This design was run with a modified .lib file in place of the original IHP SG13G2 PDK's. Gate delays, capacitances and power were changed (see the excerpt below), so these are not the results of the original IHP SG13G2. The PDK's .lef, .gds and wire RC files are unchanged.

==> config.mk <==
export PLATFORM = ihp-sg13g2
export DESIGN_NAME = zero_sequencer
export DESIGN_NICKNAME = d
export VERILOG_FILES = /design/src/rtl/zero_sequencer.sv
export SDC_FILE = /design/constraint.sdc
export NUM_CORES = 1
export LEC_CHECK = 0
export BUFFER_PORTS_ARGS = -buffer_cell sg13g2_buf_2
export CAP_MARGIN = 5
export CORE_MARGIN = 24
export CORE_UTILIZATION = 60
export CTS_CLUSTER_DIAMETER = 30
export CTS_CLUSTER_SIZE = 7
export DETAILED_ROUTE_END_ITERATION = 12
export LIB_FILES = /design/modified/sg13g2_stdcell_typ_1p20V_25C.lib
export PLACE_DENSITY = 0.84
export SLEW_MARGIN = 10
export SYNTH_ARGS = -nofsm -noshare
export SYNTH_HDL_FRONTEND = slang
export SYNTH_SLANG_ARGS = --single-unit
==> constraint.sdc <==
create_clock -name clock -period 4.15 [get_ports clock]
set_input_delay 0.6225 -clock clock [delete_from_list [all_inputs] [get_ports clock]]
set_output_delay 0.6225 -clock clock [all_outputs]
set_load 0.05 [all_outputs]
==> src/rtl/zero_sequencer.sv <==
// Multi-cycle instruction sequencer for the zero machine: fetches from an external
// registered code ROM, resolves operands against local memory and streams out values.
module zero_sequencer #(
   parameter int MemoryElementWidth = 12,
   parameter int NLocal             = 16,
   parameter int NOut               = 2,
   parameter int CodeSize           = 12,
   parameter int MaxSteps           = 1024
) (
   input  logic                                clock,
   input  logic                                reset,
   input  logic                                start,
   output logic [31:0]                         code_addr,
   input  logic [6+3*MemoryElementWidth-1:0]   code_data,
   output logic                                out_valid,
   input  logic                                out_ready,
   output logic [MemoryElementWidth-1:0]       out_data,
   output logic [31:0]                         out_index,
   output logic [31:0]                         ip,
   output logic [31:0]                         steps,
   output logic                                finished,
   output logic                                error,
   output logic [1:0]                          error_code
);

   localparam int W  = MemoryElementWidth;
   localparam int IW = 6 + 3 * W;
   localparam int AW = (NLocal > 1) ? $clog2(NLocal) : 1;
   localparam logic [W:0] NLOCAL_LIM = (W+1)'(NLocal);

   localparam logic [3:0] OP_LABEL = 4'd0;
   localparam logic [3:0] OP_MOV   = 4'd1;
   localparam logic [3:0] OP_JEQ   = 4'd2;
   localparam logic [3:0] OP_JNE   = 4'd3;
   localparam logic [3:0] OP_JMP   = 4'd4;
   localparam logic [3:0] OP_OUT   = 4'd5;
   localparam logic [3:0] OP_HALT  = 4'd6;

   localparam logic [1:0] ERR_NONE    = 2'd0;
   localparam logic [1:0] ERR_ILLEGAL = 2'd1;
   localparam logic [1:0] ERR_STEPS   = 2'd2;
   localparam logic [1:0] ERR_ADDR    = 2'd3;

   typedef enum logic [2:0] {
      S_IDLE,
      S_FETCH,
      S_LOAD,
      S_EXEC,
      S_OUT,
      S_DONE
   } state_t;

   state_t          state_reg;
   logic [IW-1:0]   instr_reg;
   logic [W-1:0]    mem_reg [NLocal];

   // Decoded fields of the latched instruction word
   logic [3:0]      op;
   logic            bimm;
   logic            cimm;
   logic [W-1:0]    fa;
   logic [W-1:0]    fb;
   logic [W-1:0]    fc;

   assign op   = instr_reg[3:0];
   assign bimm = instr_reg[4];
   assign cimm = instr_reg[5];
   assign fa   = instr_reg[6 +: W];
   assign fb   = instr_reg[6+W +: W];
   assign fc   = instr_reg[6+2*W +: W];

   logic            a_bad;
   logic            b_bad;
   logic            c_bad;
   logic            uses_b;
   logic            uses_c;
   logic            addr_err;
   logic            illegal;
   logic [W-1:0]    b_val;
   logic [W-1:0]    c_val;
   logic            mem_we;
   logic [31:0]     ip_inc;
   logic [31:0]     jump_target;
   logic [31:0]     out_index_inc;

   assign a_bad = ({1'b0, fa} >= NLOCAL_LIM);
   assign b_bad = ({1'b0, fb} >= NLOCAL_LIM);
   assign c_bad = ({1'b0, fc} >= NLOCAL_LIM);

   always_comb begin
      uses_b = 1'b0;
      uses_c = 1'b0;
      case (op)
         OP_MOV, OP_OUT:  uses_b = 1'b1;
         OP_JEQ, OP_JNE: begin
            uses_b = 1'b1;
            uses_c = 1'b1;
         end
         default: begin
            uses_b = 1'b0;
            uses_c = 1'b0;
         end
      endcase
   end

   // Only operands the opcode actually consumes can raise an address error
   assign addr_err = (uses_b && !bimm && b_bad) ||
                     (uses_c && !cimm && c_bad) ||
                     ((op == OP_MOV) && a_bad);
   assign illegal  = (op > OP_HALT);

   assign b_val = bimm ? fb : mem_reg[fb[AW-1:0]];
   assign c_val = cimm ? fc : mem_reg[fc[AW-1:0]];

   assign mem_we        = (state_reg == S_EXEC) && (op == OP_MOV) && !addr_err;
   assign ip_inc        = ip + 32'd1;
   assign jump_target   = 32'(fa);
   assign out_index_inc = (out_index == 32'(NOut - 1)) ? 32'd0 : out_index + 32'd1;
   assign code_addr     = ip;

   always_ff @(posedge clock) begin
      if (reset) begin
         for (int i = 0; i < NLocal; i++) begin
            mem_reg[i] <= '0;
         end
      end else if (mem_we) begin
         mem_reg[fa[AW-1:0]] <= b_val;
      end
   end

   always_ff @(posedge clock) begin
      if (reset) begin
         state_reg  <= S_IDLE;
         instr_reg  <= '0;
         ip         <= '0;
         steps      <= '0;
         out_index  <= '0;
         out_valid  <= 1'b0;
         out_data   <= '0;
         finished   <= 1'b0;
         error      <= 1'b0;
         error_code <= ERR_NONE;
      end else begin
         case (state_reg)
            S_IDLE, S_DONE: begin
               if (start) begin
                  ip         <= '0;
                  steps      <= '0;
                  out_index  <= '0;
                  finished   <= 1'b0;
                  error      <= 1'b0;
                  error_code <= ERR_NONE;
                  state_reg  <= S_FETCH;
               end
            end

            S_FETCH: begin
               if (ip >= 32'(CodeSize)) begin
                  finished  <= 1'b1;
                  state_reg <= S_DONE;
               end else if (steps == 32'(MaxSteps)) begin
                  finished   <= 1'b1;
                  error      <= 1'b1;
                  error_code <= ERR_STEPS;
                  state_reg  <= S_DONE;
               end else begin
                  state_reg <= S_LOAD;
               end
            end

            S_LOAD: begin
               instr_reg <= code_data;
               state_reg <= S_EXEC;
            end

            S_EXEC: begin
               if (illegal) begin
                  finished   <= 1'b1;
                  error      <= 1'b1;
                  error_code <= ERR_ILLEGAL;
                  state_reg  <= S_DONE;
               end else if (addr_err) begin
                  finished   <= 1'b1;
                  error      <= 1'b1;
                  error_code <= ERR_ADDR;
                  state_reg  <= S_DONE;
               end else begin
                  case (op)
                     OP_JEQ: begin
                        ip        <= (b_val == c_val) ? jump_target : ip_inc;
                        steps     <= steps + 32'd1;
                        state_reg <= S_FETCH;
                     end
                     OP_JNE: begin
                        ip        <= (b_val != c_val) ? jump_target : ip_inc;
                        steps     <= steps + 32'd1;
                        state_reg <= S_FETCH;
                     end
                     OP_JMP: begin
                        ip        <= jump_target;
                        steps     <= steps + 32'd1;
                        state_reg <= S_FETCH;
                     end
                     // out retires on the handshake, not here
                     OP_OUT: begin
                        out_data  <= b_val;
                        out_valid <= 1'b1;
                        state_reg <= S_OUT;
                     end
                     OP_HALT: begin
                        steps     <= steps + 32'd1;
                        finished  <= 1'b1;
                        state_reg <= S_DONE;
                     end
                     default: begin
                        ip        <= ip_inc;
                        steps     <= steps + 32'd1;
                        state_reg <= S_FETCH;
                     end
                  endcase
               end
            end

            S_OUT: begin
               if (out_ready) begin
                  out_valid <= 1'b0;
                  out_index <= out_index_inc;
                  ip        <= ip_inc;
                  steps     <= steps + 32'd1;
                  state_reg <= S_FETCH;
               end
            end

            default: state_reg <= S_IDLE;
         endcase
      end
   end

endmodule
==> ihp-sg13g2_excerpts/config.mk <==
# Excerpt of ihp-sg13g2/config.mk
# The design's config.mk overrides what is set with ?=.
export DONT_USE_CELLS += \
sg13g2_lgcp_1 \
sg13g2_sighold \
sg13g2_slgcp_1 \
sg13g2_dfrbp_2
export MIN_ROUTING_LAYER    ?= Metal2
export MAX_ROUTING_LAYER    ?= Metal5
==> ihp-sg13g2_excerpts/tech.lef <==
# Excerpt of ihp-sg13g2/lef/sg13g2_tech.lef
LAYER Metal1
  TYPE ROUTING ;
  DIRECTION HORIZONTAL ;
  PITCH 0.42 ;
  WIDTH 0.16 ;
END Metal1
LAYER Metal2
  TYPE ROUTING ;
  DIRECTION VERTICAL ;
  PITCH 0.48 ;
  WIDTH 0.20 ;
END Metal2
LAYER Metal3
  TYPE ROUTING ;
  DIRECTION HORIZONTAL ;
  PITCH 0.42 ;
  WIDTH 0.20 ;
END Metal3
LAYER Metal4
  TYPE ROUTING ;
  DIRECTION VERTICAL ;
  PITCH 0.48 ;
  WIDTH 0.20 ;
END Metal4
LAYER Metal5
  TYPE ROUTING ;
  DIRECTION HORIZONTAL ;
  PITCH 0.42 ;
  WIDTH 0.20 ;
END Metal5
# Excerpt of ihp-sg13g2/lef/sg13g2_stdcell.lef
SITE CoreSite
  CLASS CORE ;
  SIZE 0.48 BY 3.78 ;
END CoreSite
==> ihp-sg13g2_excerpts/setRC.tcl <==
# Excerpt of ihp-sg13g2/setRC.tcl
# kohm/um and pF/um, for estimates until the routed wires are extracted.
set_layer_rc -layer Metal2 -resistance 2.53519E-03 -capacitance 1.69121E-04
set_layer_rc -layer Metal3 -resistance 1.54329E-03 -capacitance 1.82832E-04
set_layer_rc -layer Metal4 -resistance 6.31424E-04 -capacitance 1.66454E-04
set_layer_rc -layer Metal5 -resistance 6.84051E-04 -capacitance 8.57431E-05
set_wire_rc -signal -resistance 2.07259E-03 -capacitance 1.73072E-04
set_wire_rc -clock -resistance 2.48603E-03 -capacitance 1.44812E-04
==> ihp-sg13g2_excerpts/modified/cells.lib <==
/* Modified .lib (not the original IHP SG13G2 values) */
/* An excerpt, not the whole library; the values are the modified ones that the flow read. It holds,
   for a selection of cell families, the type with the most instances after synthesis. It also
   covers part of the worst setup path after layout. Delay tables are given for some arcs of that
   path, cut to the rows and columns near its slews and loads. The other tables are samples, cut to
   their first index points. Other cells, attributes and tables are omitted. */
/* /design/modified/sg13g2_stdcell_typ_1p20V_25C.lib (modified) */
library (sg13g2_stdcell_typ_1p20V_25C) {
  delay_model : table_lookup;
  capacitive_load_unit (1,pf);
  leakage_power_unit : "1pW";
  time_unit : "1ns";
  voltage_unit : "1V";
  nom_voltage : 1.2;
  power_lut_template (POWER_7x7ds1) {
    variable_1 : input_transition_time;
    variable_2 : total_output_net_capacitance;
  }
  lu_table_template (TIMING_DELAY_7x7ds1) {
    variable_1 : input_net_transition;
    variable_2 : total_output_net_capacitance;
  }
  power_lut_template (passive_POWER_7x1ds1) {
    variable_1 : input_transition_time;
  }
  cell (sg13g2_a21oi_1) {
    area : 9.072;
    cell_leakage_power : 70.9757;
    pin (Y) {
      direction : "output";
      function : "!((A1*A2)+B1)";
      max_capacitance : 0.3;
      timing () {
        related_pin : "A2";
        timing_sense : negative_unate;
        timing_type : combinational;
        cell_rise (TIMING_DELAY_7x7ds1) {
          index_1 ("0.0186, 0.0966, 0.174");
          index_2 ("0.001, 0.0234");
          values ( \
            "0.0912095, 0.309509", \
            "0.137987, 0.364597", \
            "0.166226, 0.41081" \
          );
        }
      }
    }
    pin (A1) {
      direction : "input";
      capacitance : 0.0022303;
      rise_capacitance : 0.00220958;
      fall_capacitance : 0.00225102;
    }
    pin (A2) {
      direction : "input";
      capacitance : 0.00225662;
      rise_capacitance : 0.00229091;
      fall_capacitance : 0.00222234;
    }
    pin (B1) {
      direction : "input";
      capacitance : 0.00212993;
      rise_capacitance : 0.00218211;
      fall_capacitance : 0.00207776;
    }
  }
  cell (sg13g2_and2_1) {
    area : 9.072;
    cell_leakage_power : 105.96;
    pin (X) {
      direction : "output";
      function : "(A*B)";
      max_capacitance : 0.3;
      timing () {
        related_pin : "A";
        timing_sense : positive_unate;
        timing_type : combinational;
        cell_rise (TIMING_DELAY_7x7ds1) {
          index_1 ("0.0186, 0.0966, 0.174");
          index_2 ("0.001, 0.0234, 0.039");
          values ( \
            "0.115358, 0.235043, 0.311086", \
            "0.171368, 0.292746, 0.368657", \
            "0.208123, 0.330939, 0.407244" \
          );
        }
      }
    }
    pin (A) {
      direction : "input";
      capacitance : 0.00221203;
      rise_capacitance : 0.0022136;
      fall_capacitance : 0.00221044;
    }
    pin (B) {
      direction : "input";
      capacitance : 0.00220642;
      rise_capacitance : 0.00225286;
      fall_capacitance : 0.00215998;
    }
  }
  cell (sg13g2_buf_1) {
    area : 7.2576;
    cell_leakage_power : 71.7061;
    pin (X) {
      direction : "output";
      function : "A";
      max_capacitance : 0.3;
    }
    pin (A) {
      direction : "input";
      capacitance : 0.00167491;
      rise_capacitance : 0.00169662;
      fall_capacitance : 0.0016532;
    }
  }
  cell (sg13g2_buf_2) {
    area : 9.072;
    pin (X) {
      direction : "output";
      function : "A";
      max_capacitance : 0.6;
      timing () {
        related_pin : "A";
        timing_sense : positive_unate;
        timing_type : combinational;
        cell_fall (TIMING_DELAY_7x7ds1) {
          index_1 ("0.0186, 0.0966, 0.174");
          index_2 ("0.001, 0.0468");
          values ( \
            "0.0634896, 0.127471", \
            "0.101222, 0.166555", \
            "0.126029, 0.193343" \
          );
        }
      }
    }
    pin (A) {
      direction : "input";
      capacitance : 0.00193825;
      rise_capacitance : 0.00197062;
      fall_capacitance : 0.00190588;
    }
  }
  cell (sg13g2_dfrbpq_1) {
    area : 48.9888;
    cell_leakage_power : 260.363;
    pin (Q) {
      direction : "output";
      function : "IQ";
      max_capacitance : 0.3;
      timing () {
        related_pin : "CLK";
        timing_sense : non_unate;
        timing_type : rising_edge;
        cell_rise (TIMING_DELAY_7x7ds1) {
          index_1 ("0.0186, 0.0966, 0.174");
          index_2 ("0.0234, 0.039");
          values ( \
            "0.228203, 0.272818", \
            "0.267493, 0.312228", \
            "0.293807, 0.338531" \
          );
        }
      }
    }
    pin (CLK) {
      direction : "input";
      capacitance : 0.00202187;
      rise_capacitance : 0.00216763;
      fall_capacitance : 0.00185181;
      internal_power () {
        rise_power (passive_POWER_7x1ds1) {
          index_1 ("0.0186, 0.0966, 0.174");
          values ( \
            "0.0154655, 0.0149247, 0.0149617" \
          );
        }
      }
    }
    pin (D) {
      direction : "input";
      capacitance : 0.00103632;
      rise_capacitance : 0.00102896;
      fall_capacitance : 0.0010437;
    }
    pin (RESET_B) {
      direction : "input";
      capacitance : 0.00371326;
      rise_capacitance : 0.00372051;
      fall_capacitance : 0.00370722;
    }
    ff (IQ,IQN) {
      clear : "RESET_B'";
      clocked_on : "CLK";
      next_state : "D";
    }
  }
  cell (sg13g2_inv_1) {
    area : 5.4432;
    cell_leakage_power : 34.6518;
    pin (Y) {
      direction : "output";
      function : "!(A)";
      max_capacitance : 0.3;
      timing () {
        related_pin : "A";
        timing_sense : negative_unate;
        timing_type : combinational;
        cell_rise (TIMING_DELAY_7x7ds1) {
          index_1 ("0.0186, 0.0966");
          index_2 ("0.001, 0.0234, 0.039");
          values ( \
            "0.034343, 0.141778, 0.213989", \
            "0.0665218, 0.212723, 0.287811" \
          );
        }
      }
    }
    pin (A) {
      direction : "input";
      capacitance : 0.00309685;
      rise_capacitance : 0.00315274;
      fall_capacitance : 0.00304097;
    }
  }
  cell (sg13g2_mux2_1) {
    area : 18.144;
    pin (X) {
      direction : "output";
      function : "(!S*A0)+(S*A1)";
      max_capacitance : 0.3;
      timing () {
        related_pin : "A0";
        timing_sense : positive_unate;
        timing_type : combinational;
        cell_fall (TIMING_DELAY_7x7ds1) {
          index_1 ("0.0186, 0.0966");
          index_2 ("0.001, 0.0234, 0.039, 0.0648");
          values ( \
            "0.154525, 0.272869, 0.332458, 0.425385", \
            "0.204765, 0.324843, 0.384729, 0.477687" \
          );
        }
      }
    }
    pin (A0) {
      direction : "input";
      capacitance : 0.00272494;
      rise_capacitance : 0.00276655;
      fall_capacitance : 0.00268332;
    }
    pin (A1) {
      direction : "input";
      capacitance : 0.00282692;
      rise_capacitance : 0.00286836;
      fall_capacitance : 0.00278547;
    }
    pin (S) {
      direction : "input";
      capacitance : 0.0049493;
      rise_capacitance : 0.00499466;
      fall_capacitance : 0.00490395;
    }
  }
  cell (sg13g2_mux4_1) {
    area : 38.1024;
    cell_leakage_power : 292.934;
    pin (X) {
      direction : "output";
      function : "(A0*(!S0*!S1))+(A1*(S0*!S1))+(A2*(!S0*S1))+(A3*(S0*S1))";
      max_capacitance : 0.3;
      internal_power () {
        related_pin : "S1";
        rise_power (POWER_7x7ds1) {
          index_1 ("0.0186, 0.0966");
          index_2 ("0.001, 0.0234");
          values ( \
            "0.0123445, 0.0128412", \
            "0.0128316, 0.0134332" \
          );
        }
      }
    }
    pin (A0) {
      direction : "input";
      capacitance : 0.00272675;
      rise_capacitance : 0.00276936;
      fall_capacitance : 0.00268414;
    }
    pin (A1) {
      direction : "input";
      capacitance : 0.00270455;
      rise_capacitance : 0.00274454;
      fall_capacitance : 0.00266456;
    }
    pin (A2) {
      direction : "input";
      capacitance : 0.00272543;
      rise_capacitance : 0.00276634;
      fall_capacitance : 0.00268451;
    }
    pin (A3) {
      direction : "input";
      capacitance : 0.00278595;
      rise_capacitance : 0.00282572;
      fall_capacitance : 0.00274618;
    }
    pin (S0) {
      direction : "input";
      capacitance : 0.0080838;
      rise_capacitance : 0.00963405;
      fall_capacitance : 0.00653356;
    }
    pin (S1) {
      direction : "input";
      capacitance : 0.00491769;
      rise_capacitance : 0.00497183;
      fall_capacitance : 0.00486354;
    }
  }
  cell (sg13g2_nand3_1) {
    area : 9.072;
    cell_leakage_power : 86.313;
    pin (Y) {
      direction : "output";
      function : "!(A*B*C)";
      max_capacitance : 0.3;
      timing () {
        related_pin : "C";
        timing_sense : negative_unate;
        timing_type : combinational;
        cell_fall (TIMING_DELAY_7x7ds1) {
          index_1 ("0.0186, 0.0966, 0.174");
          index_2 ("0.001, 0.0234, 0.039");
          values ( \
            "0.0702959, 0.236791, 0.351095", \
            "0.101958, 0.275228, 0.390145", \
            "0.122863, 0.307725, 0.424156" \
          );
        }
      }
    }
    pin (A) {
      direction : "input";
      capacitance : 0.002563;
      rise_capacitance : 0.00259501;
      fall_capacitance : 0.00253098;
    }
    pin (B) {
      direction : "input";
      capacitance : 0.00267845;
      rise_capacitance : 0.00277227;
      fall_capacitance : 0.00258462;
    }
    pin (C) {
      direction : "input";
      capacitance : 0.00265146;
      rise_capacitance : 0.00275922;
      fall_capacitance : 0.0025437;
    }
  }
  cell (sg13g2_nor2_1) {
    area : 7.2576;
    cell_leakage_power : 52.2418;
    pin (Y) {
      direction : "output";
      function : "!(A+B)";
      max_capacitance : 0.3;
      timing () {
        related_pin : "A";
        timing_sense : negative_unate;
        timing_type : combinational;
        cell_rise (TIMING_DELAY_7x7ds1) {
          index_1 ("0.0966, 0.174");
          index_2 ("0.001, 0.0234, 0.039");
          values ( \
            "0.112194, 0.348908, 0.502947", \
            "0.13418, 0.395345, 0.551348" \
          );
        }
      }
    }
    pin (A) {
      direction : "input";
      capacitance : 0.00322312;
      rise_capacitance : 0.00319291;
      fall_capacitance : 0.00325333;
    }
    pin (B) {
      direction : "input";
      capacitance : 0.0030942;
      rise_capacitance : 0.00317234;
      fall_capacitance : 0.00301606;
    }
  }
  cell (sg13g2_o21ai_1) {
    area : 9.072;
    cell_leakage_power : 65.8528;
    pin (Y) {
      direction : "output";
      function : "!((A1+A2)*B1)";
      max_capacitance : 0.3;
      timing () {
        related_pin : "A1";
        timing_sense : negative_unate;
        timing_type : combinational;
        cell_fall (TIMING_DELAY_7x7ds1) {
          index_1 ("0.0966, 0.174, 0.3294");
          index_2 ("0.001, 0.0234");
          values ( \
            "0.0702837, 0.169493", \
            "0.0862906, 0.198046", \
            "0.107011, 0.244367" \
          );
        }
      }
      internal_power () {
        related_pin : "B1";
        rise_power (POWER_7x7ds1) {
          index_1 ("0.0186, 0.0966, 0.174");
          index_2 ("0.001, 0.0234, 0.039");
          values ( \
            "0.00205411, 0.00267701, 0.00266777", \
            "0.00186809, 0.00239073, 0.002438", \
            "0.00204793, 0.00221528, 0.00238067" \
          );
        }
      }
    }
    pin (A1) {
      direction : "input";
      capacitance : 0.0030344;
      rise_capacitance : 0.00311776;
      fall_capacitance : 0.00295103;
    }
    pin (A2) {
      direction : "input";
      capacitance : 0.00300654;
      rise_capacitance : 0.00317479;
      fall_capacitance : 0.00283829;
    }
    pin (B1) {
      direction : "input";
      capacitance : 0.00288867;
      rise_capacitance : 0.00296966;
      fall_capacitance : 0.00280768;
    }
  }
  cell (sg13g2_or4_1) {
    area : 14.5152;
    cell_leakage_power : 122.868;
    pin (X) {
      direction : "output";
      function : "(A+B+C+D)";
      max_capacitance : 0.3;
      timing () {
        related_pin : "A";
        timing_sense : positive_unate;
        timing_type : combinational;
        cell_rise (TIMING_DELAY_7x7ds1) {
          index_1 ("0.0186, 0.0966");
          index_2 ("0.001, 0.0234");
          values ( \
            "0.071603, 0.145422", \
            "0.117268, 0.190925" \
          );
        }
      }
    }
    pin (A) {
      direction : "input";
      capacitance : 0.00271724;
      rise_capacitance : 0.00273107;
      fall_capacitance : 0.00270341;
    }
    pin (B) {
      direction : "input";
      capacitance : 0.00262201;
      rise_capacitance : 0.00265886;
      fall_capacitance : 0.00258516;
    }
    pin (C) {
      direction : "input";
      capacitance : 0.00258761;
      rise_capacitance : 0.00264114;
      fall_capacitance : 0.00253409;
    }
    pin (D) {
      direction : "input";
      capacitance : 0.0025014;
      rise_capacitance : 0.0026109;
      fall_capacitance : 0.00239191;
    }
  }
  cell (sg13g2_tiehi) {
    area : 7.2576;
    cell_leakage_power : 52.8402;
    pin (L_HI) {
      direction : "output";
      function : "1";
    }
  }
  cell (sg13g2_xnor2_1) {
    area : 14.5152;
    pin (Y) {
      direction : "output";
      function : "!(A^B)";
      max_capacitance : 0.3;
      timing () {
        related_pin : "A";
        timing_sense : non_unate;
        timing_type : combinational;
        cell_fall (TIMING_DELAY_7x7ds1) {
          index_1 ("0.0966, 0.174");
          index_2 ("0.001, 0.0234");
          values ( \
            "0.0725271, 0.169701", \
            "0.0901853, 0.199663" \
          );
        }
      }
    }
    pin (A) {
      direction : "input";
      capacitance : 0.00483474;
      rise_capacitance : 0.00486328;
      fall_capacitance : 0.0048062;
    }
    pin (B) {
      direction : "input";
      capacitance : 0.00437595;
      rise_capacitance : 0.00439426;
      fall_capacitance : 0.00435763;
    }
  }
  cell (sg13g2_xor2_1) {
    area : 14.5152;
    cell_leakage_power : 147.854;
    pin (X) {
      direction : "output";
      function : "(A^B)";
      max_capacitance : 0.3;
    }
    pin (A) {
      direction : "input";
      capacitance : 0.00494093;
      rise_capacitance : 0.00499974;
      fall_capacitance : 0.00488212;
    }
    pin (B) {
      direction : "input";
      capacitance : 0.00441662;
      rise_capacitance : 0.00448642;
      fall_capacitance : 0.00434683;
    }
  }
}
# results with the modified .lib
# Use of the excerpt's cells after synthesis
[synth_cell_usage]
columns = ["cell", "n", "total_area_um2"]
rows = [
  ["dfrbpq_1", 358, 17538.0],
  ["buf_1", 245, 1778.1],
  ["o21ai_1", 239, 2168.2],
  ["nand3_1", 237, 2150.1],
  ["nor2_1", 131, 950.7],
  ["a21oi_1", 124, 1124.9],
  ["mux4_1", 105, 4000.8],
  ["buf_2", 65, 589.7],
  ["xor2_1", 40, 580.6],
  ["xnor2_1", 29, 420.9],
  ["mux2_1", 27, 489.9],
  ["and2_1", 25, 226.8],
  ["inv_1", 24, 130.6],
  ["or4_1", 4, 58.1],
  ["tiehi", 1, 7.3],
  ["types not in the excerpt (22)", 411, 4255.8],
  ["total", 2065, 36470.5],
]

# Slew, load and delay along the final worst setup path
# With extracted wires. A load is pins plus wire; the timer also models wire resistance, so a delay can differ from the table's value at that load.
[layout_launch]
path_kind = "register to register"
launch_clock_arrival_ns = 0.3751
[layout_arcs]
columns = ["cell", "arc", "edges", "wire_delay_in_ns", "input_transition_ns", "output_load_pF", "arc_delay_ns"]
rows = [
  ["dfrbpq_1", "CLK to Q", "rise to rise", 0.0000, 0.0200, 0.0361, 0.2651],
  ["buf_1", "A to X", "rise to rise", 0.0004, 0.1561, 0.0798, 0.3348],
  ["mux4_1", "S0 to X", "rise to fall", 0.0029, 0.3413, 0.0150, 0.5550],
  ["mux2_1", "A1 to X", "fall to fall", 0.0004, 0.1282, 0.0097, 0.2675],
  ["mux2_1", "A0 to X", "fall to fall", 0.0002, 0.0875, 0.0055, 0.2231],
  ["a21oi_1", "A2 to Y", "fall to rise", 0.0001, 0.0672, 0.0038, 0.1484],
  ["buf_1", "A to X", "rise to rise", 0.0000, 0.1226, 0.0336, 0.1921],
  ["xnor2_1", "A to Y", "rise to fall", 0.0003, 0.1482, 0.0098, 0.1254],
  ["nor4_2", "C to Y", "fall to rise", 0.0001, 0.0793, 0.0122, 0.3034],
  ["buf_1", "A to X", "rise to rise", 0.0002, 0.2762, 0.0200, 0.1885],
  ["nand3_1", "C to Y", "rise to fall", 0.0004, 0.0961, 0.0034, 0.1204],
  ["mux2_1", "A0 to X", "fall to fall", 0.0000, 0.0918, 0.0313, 0.3517],
  ["nand2_2", "A to Y", "fall to rise", 0.0005, 0.1808, 0.0376, 0.1742],
  ["o21ai_1", "A1 to Y", "rise to fall", 0.0004, 0.1612, 0.0051, 0.1038],
  ["buf_2", "A to X", "fall to fall", 0.0000, 0.0855, 0.0263, 0.1314],
  ["buf_1", "A to X", "fall to fall", 0.0008, 0.0555, 0.0396, 0.1663],
  ["nor2_1", "A to Y", "fall to rise", 0.0008, 0.1326, 0.0040, 0.1562],
]
[layout_capture]
arrival_ns = 4.1898
t_required_ns = 4.3817
setup_slack_ns = 0.1919

# results with the modified .lib
==> flow_summary.toml <==
[status]
status = "finished with violations"
violations = "max-fanout violations"

[place]
io_buffers = 190
gp_congestion = 0.570
post_dp_cell_area_mm2 = 0.0394
dp_cells = 2493
hpwl_um = 64100

[clock_tree]
clockBufferDepth = 3
tritoncts = "done"
htreeDepth = 4
cts_hold_buffers = 0
numCtsBuffers = 111
clk_pin_slew_ns = 0.02
clock-sinks = 358
clk_latency_ns = 0.38
cts_root_buf = "buf_8"

[layout]
n_fill_cell = 2098
design_area_mm2 = 0.0453
regArea_mm2 = 0.0175
multi_input_area_mm2 = 0.0157
antenna_cells = 0
largest_reg_flops = 192
layout_common_cells = "dfrbpq_1 (358), tiehi (358), o21ai_1 (239), nand3_1 (237), buf_1 (222)"
finalNonFillerCells = 2675
drive_gt1_share_pct = 13.6
area_growth_pct = 24.3
final_nets = 2655

[global_route]
antenna_found_initial = 0
grt_pass1_vias = 17800
grt_overflow = 0
grt_start_max_net_pins = 17
grt_pass1_wl_um = 140000
grt_usage_pct = 14.0

[setup_path]
cp_max_fo = 8
startpoint_type = "flop"
crit_path_end_kind = "flop"
r2r_end = "code_addr[29]"
worstPathArrival_ns = 4.19
reg2reg_depth = 16
endpoint = "code_addr[29]"
required_ns = 4.38
crit_type = "reg2reg"
ff2ff_setup_slack_ns = 0.19

[timing]
finalCritPeriodShare_pct = 95.4
slew_headroom_pct = 73.9
worst_pin_slew_ns = 0.654
drv_fanout = 1
rsz0062_at_grt = "false"
setup_tns_ns = 0
setup-violations-final = 0
finClkSkew_ns = 0.0104
hold_viol_final = 0
report.final.slew_viol_count = 0
fmax_mhz = 253
period_needed_ns = 3.96

[die]
taps = 0
die_w_um = 295
initial_utilization_pct = 61.2
fp-row-count = 64
die_area_mm2 = 0.0868
fp.dieH_um = 295
ios = 191
core_area_mm2 = 0.0596

[synthesis]
synth_comb_area_leader = "simple AND/OR/NAND/NOR gates"
synth-seq-cells = 358
synthMuxAreaShare_pct = 12.3
synth_area_mm2 = 0.0365
yosys.cell_types.count = 37
synthXorXnorAreaFrac_pct = 2.75
synth-main-ff-cell = "dfrbpq_1"
yosysWarnings = 1
synth-seq-area-share_pct = 48.1
synth_compound_area_share_pct = 10.2
syn_avg_cell_area_um2 = 17.7
syn_inst = 2065
synthSimpleGateAreaFrac_pct = 17.8

[power_and_ir_drop]
p_per_area_mw_per_mm2 = 277
p_leak_nw = 1010
ir_drop_uv = 6450
power.total_w = 0.0125

[drt]
drtIter0Drc = 2159
num_vias = 18700
drc_errors = 0
ant_nets = 0
viasPerCell = 6.98
drt_pass1_iterations = 8
finalWirelength_um = 94600
avgRoutedWirePerCell_um = 35.4

[min_path]
hold_class = "reg2reg"

[job]
cap_violations = 0
worst min-delay path by stage:
| stage | start | to | slack (ns) | cells after the start |
|---|---|---|---|---|
| after floorplan | mem_reg[3][0] | mem_reg[3][0] | 0.29 | 2 |
| after global placement | mem_reg[13][10] | mem_reg[13][10] | 0.30 | 2 |
| after detailed placement | mem_reg[11][1] | mem_reg[11][1] | 0.31 | 2 |
| after CTS | mem_reg[8][10] | mem_reg[8][10] | 0.32 | 2 |
| after global routing | mem_reg[1][10] | mem_reg[1][10] | 0.33 | 2 |
| final | mem_reg[15][8] | mem_reg[15][8] | 0.32 | 2 |
kinds of logic after synthesis:
family / after synthesis
AO/OA/AOI/OAI: 398
XOR/XNOR: 69
buffers and inverters: 374
flip-flops: 358
multiplexers: 132
other: 1
AND/OR/NAND/NOR: 733
power by group:
| group | internal, W | switching (W) | total, W |
|---|---|---|---|
| Combinational | 0.000265 | 0.000266 | 0.000531 |
| Sequential | 0.00661 | 0.0000231 | 0.00663 |
| Clock | 0.00410 | 0.00128 | 0.00538 |
| Total | 0.0110 | 0.00157 | 0.0125 |
cell usage after synthesis, drive strengths merged (14+ instances only):
library cell	number	area share, %
nor3	26	0.69
inv	25	0.38
mux2	27	1.3
xnor2	29	1.2
nor4	40	1.3
a21oi	124	3.1
mux4	105	11
nand2	153	3.1
o21ai	239	5.9
buf	349	8.4
nand3	237	5.9
dfrbpq	358	48
and3	14	0.49
nor2	133	2.7
and2	26	0.65
and4	14	0.56
nor2b	17	0.42
nand4	23	0.69
nand2b	25	0.62
a22oi	20	0.59
xor2	40	1.6
nand3b	15	0.52
stage by stage:
step                      hold WS [ns]  setup slack [ns]  utilization, %
after floorplan                  0.286             0.938               -
after global placement           0.297             0.364            66.1
after detailed placement         0.306             0.182            66.1
after CTS                        0.316             0.120            76.0
after global routing             0.334            0.0134            76.1
final                            0.317             0.192            76.1
worst max-delay path, stage by stage, from the launching register on:
cell      delay, ns
dfrbpq_1       0.27
buf_1          0.33
mux4_1         0.56
mux2_1         0.27
mux2_1         0.22
a21oi_1        0.15
buf_1          0.19
xnor2_1        0.13
nor4_2         0.30
buf_1          0.19
nand3_1        0.12
mux2_1         0.35
nand2_2        0.17
o21ai_1        0.10
buf_2          0.13
buf_1          0.17
nor2_1         0.16
timing repair:
| item | CTS | global route |
|---|---|---|
| setup buffers | 0 | 3 |
| endpoints found under the setup margin | 0 | 27 |
| gates resized for setup | 0 | 2 |
area by class of cell:
cell class / instances / share of cell area (%)
sequential: 358 / 38.7
multi-input combinational: 1332 / 34.7
clock buffer: 149 / 12.6
timing repair buffer: 423 / 7.58
tie: 358 / 5.73
clock inverter: 30 / 0.396
inverter: 25 / 0.304
per-layer routing:
| metal | wire length, um | share of wire [%] | GRT usage [%] | vias up |
|---|---|---|---|---|
| Metal3 | 38200 | 40 | 19.6 | 1388 |
| Metal1 | - | - | - | 8433 |
| Metal4 | 11100 | 12 | 2.99 | 44 |
| Metal5 | 166 | 0.18 | 0 | - |
| Metal2 | 45100 | 48 | 35.4 | 8819 |
Power figures use the tool's default switching activity.
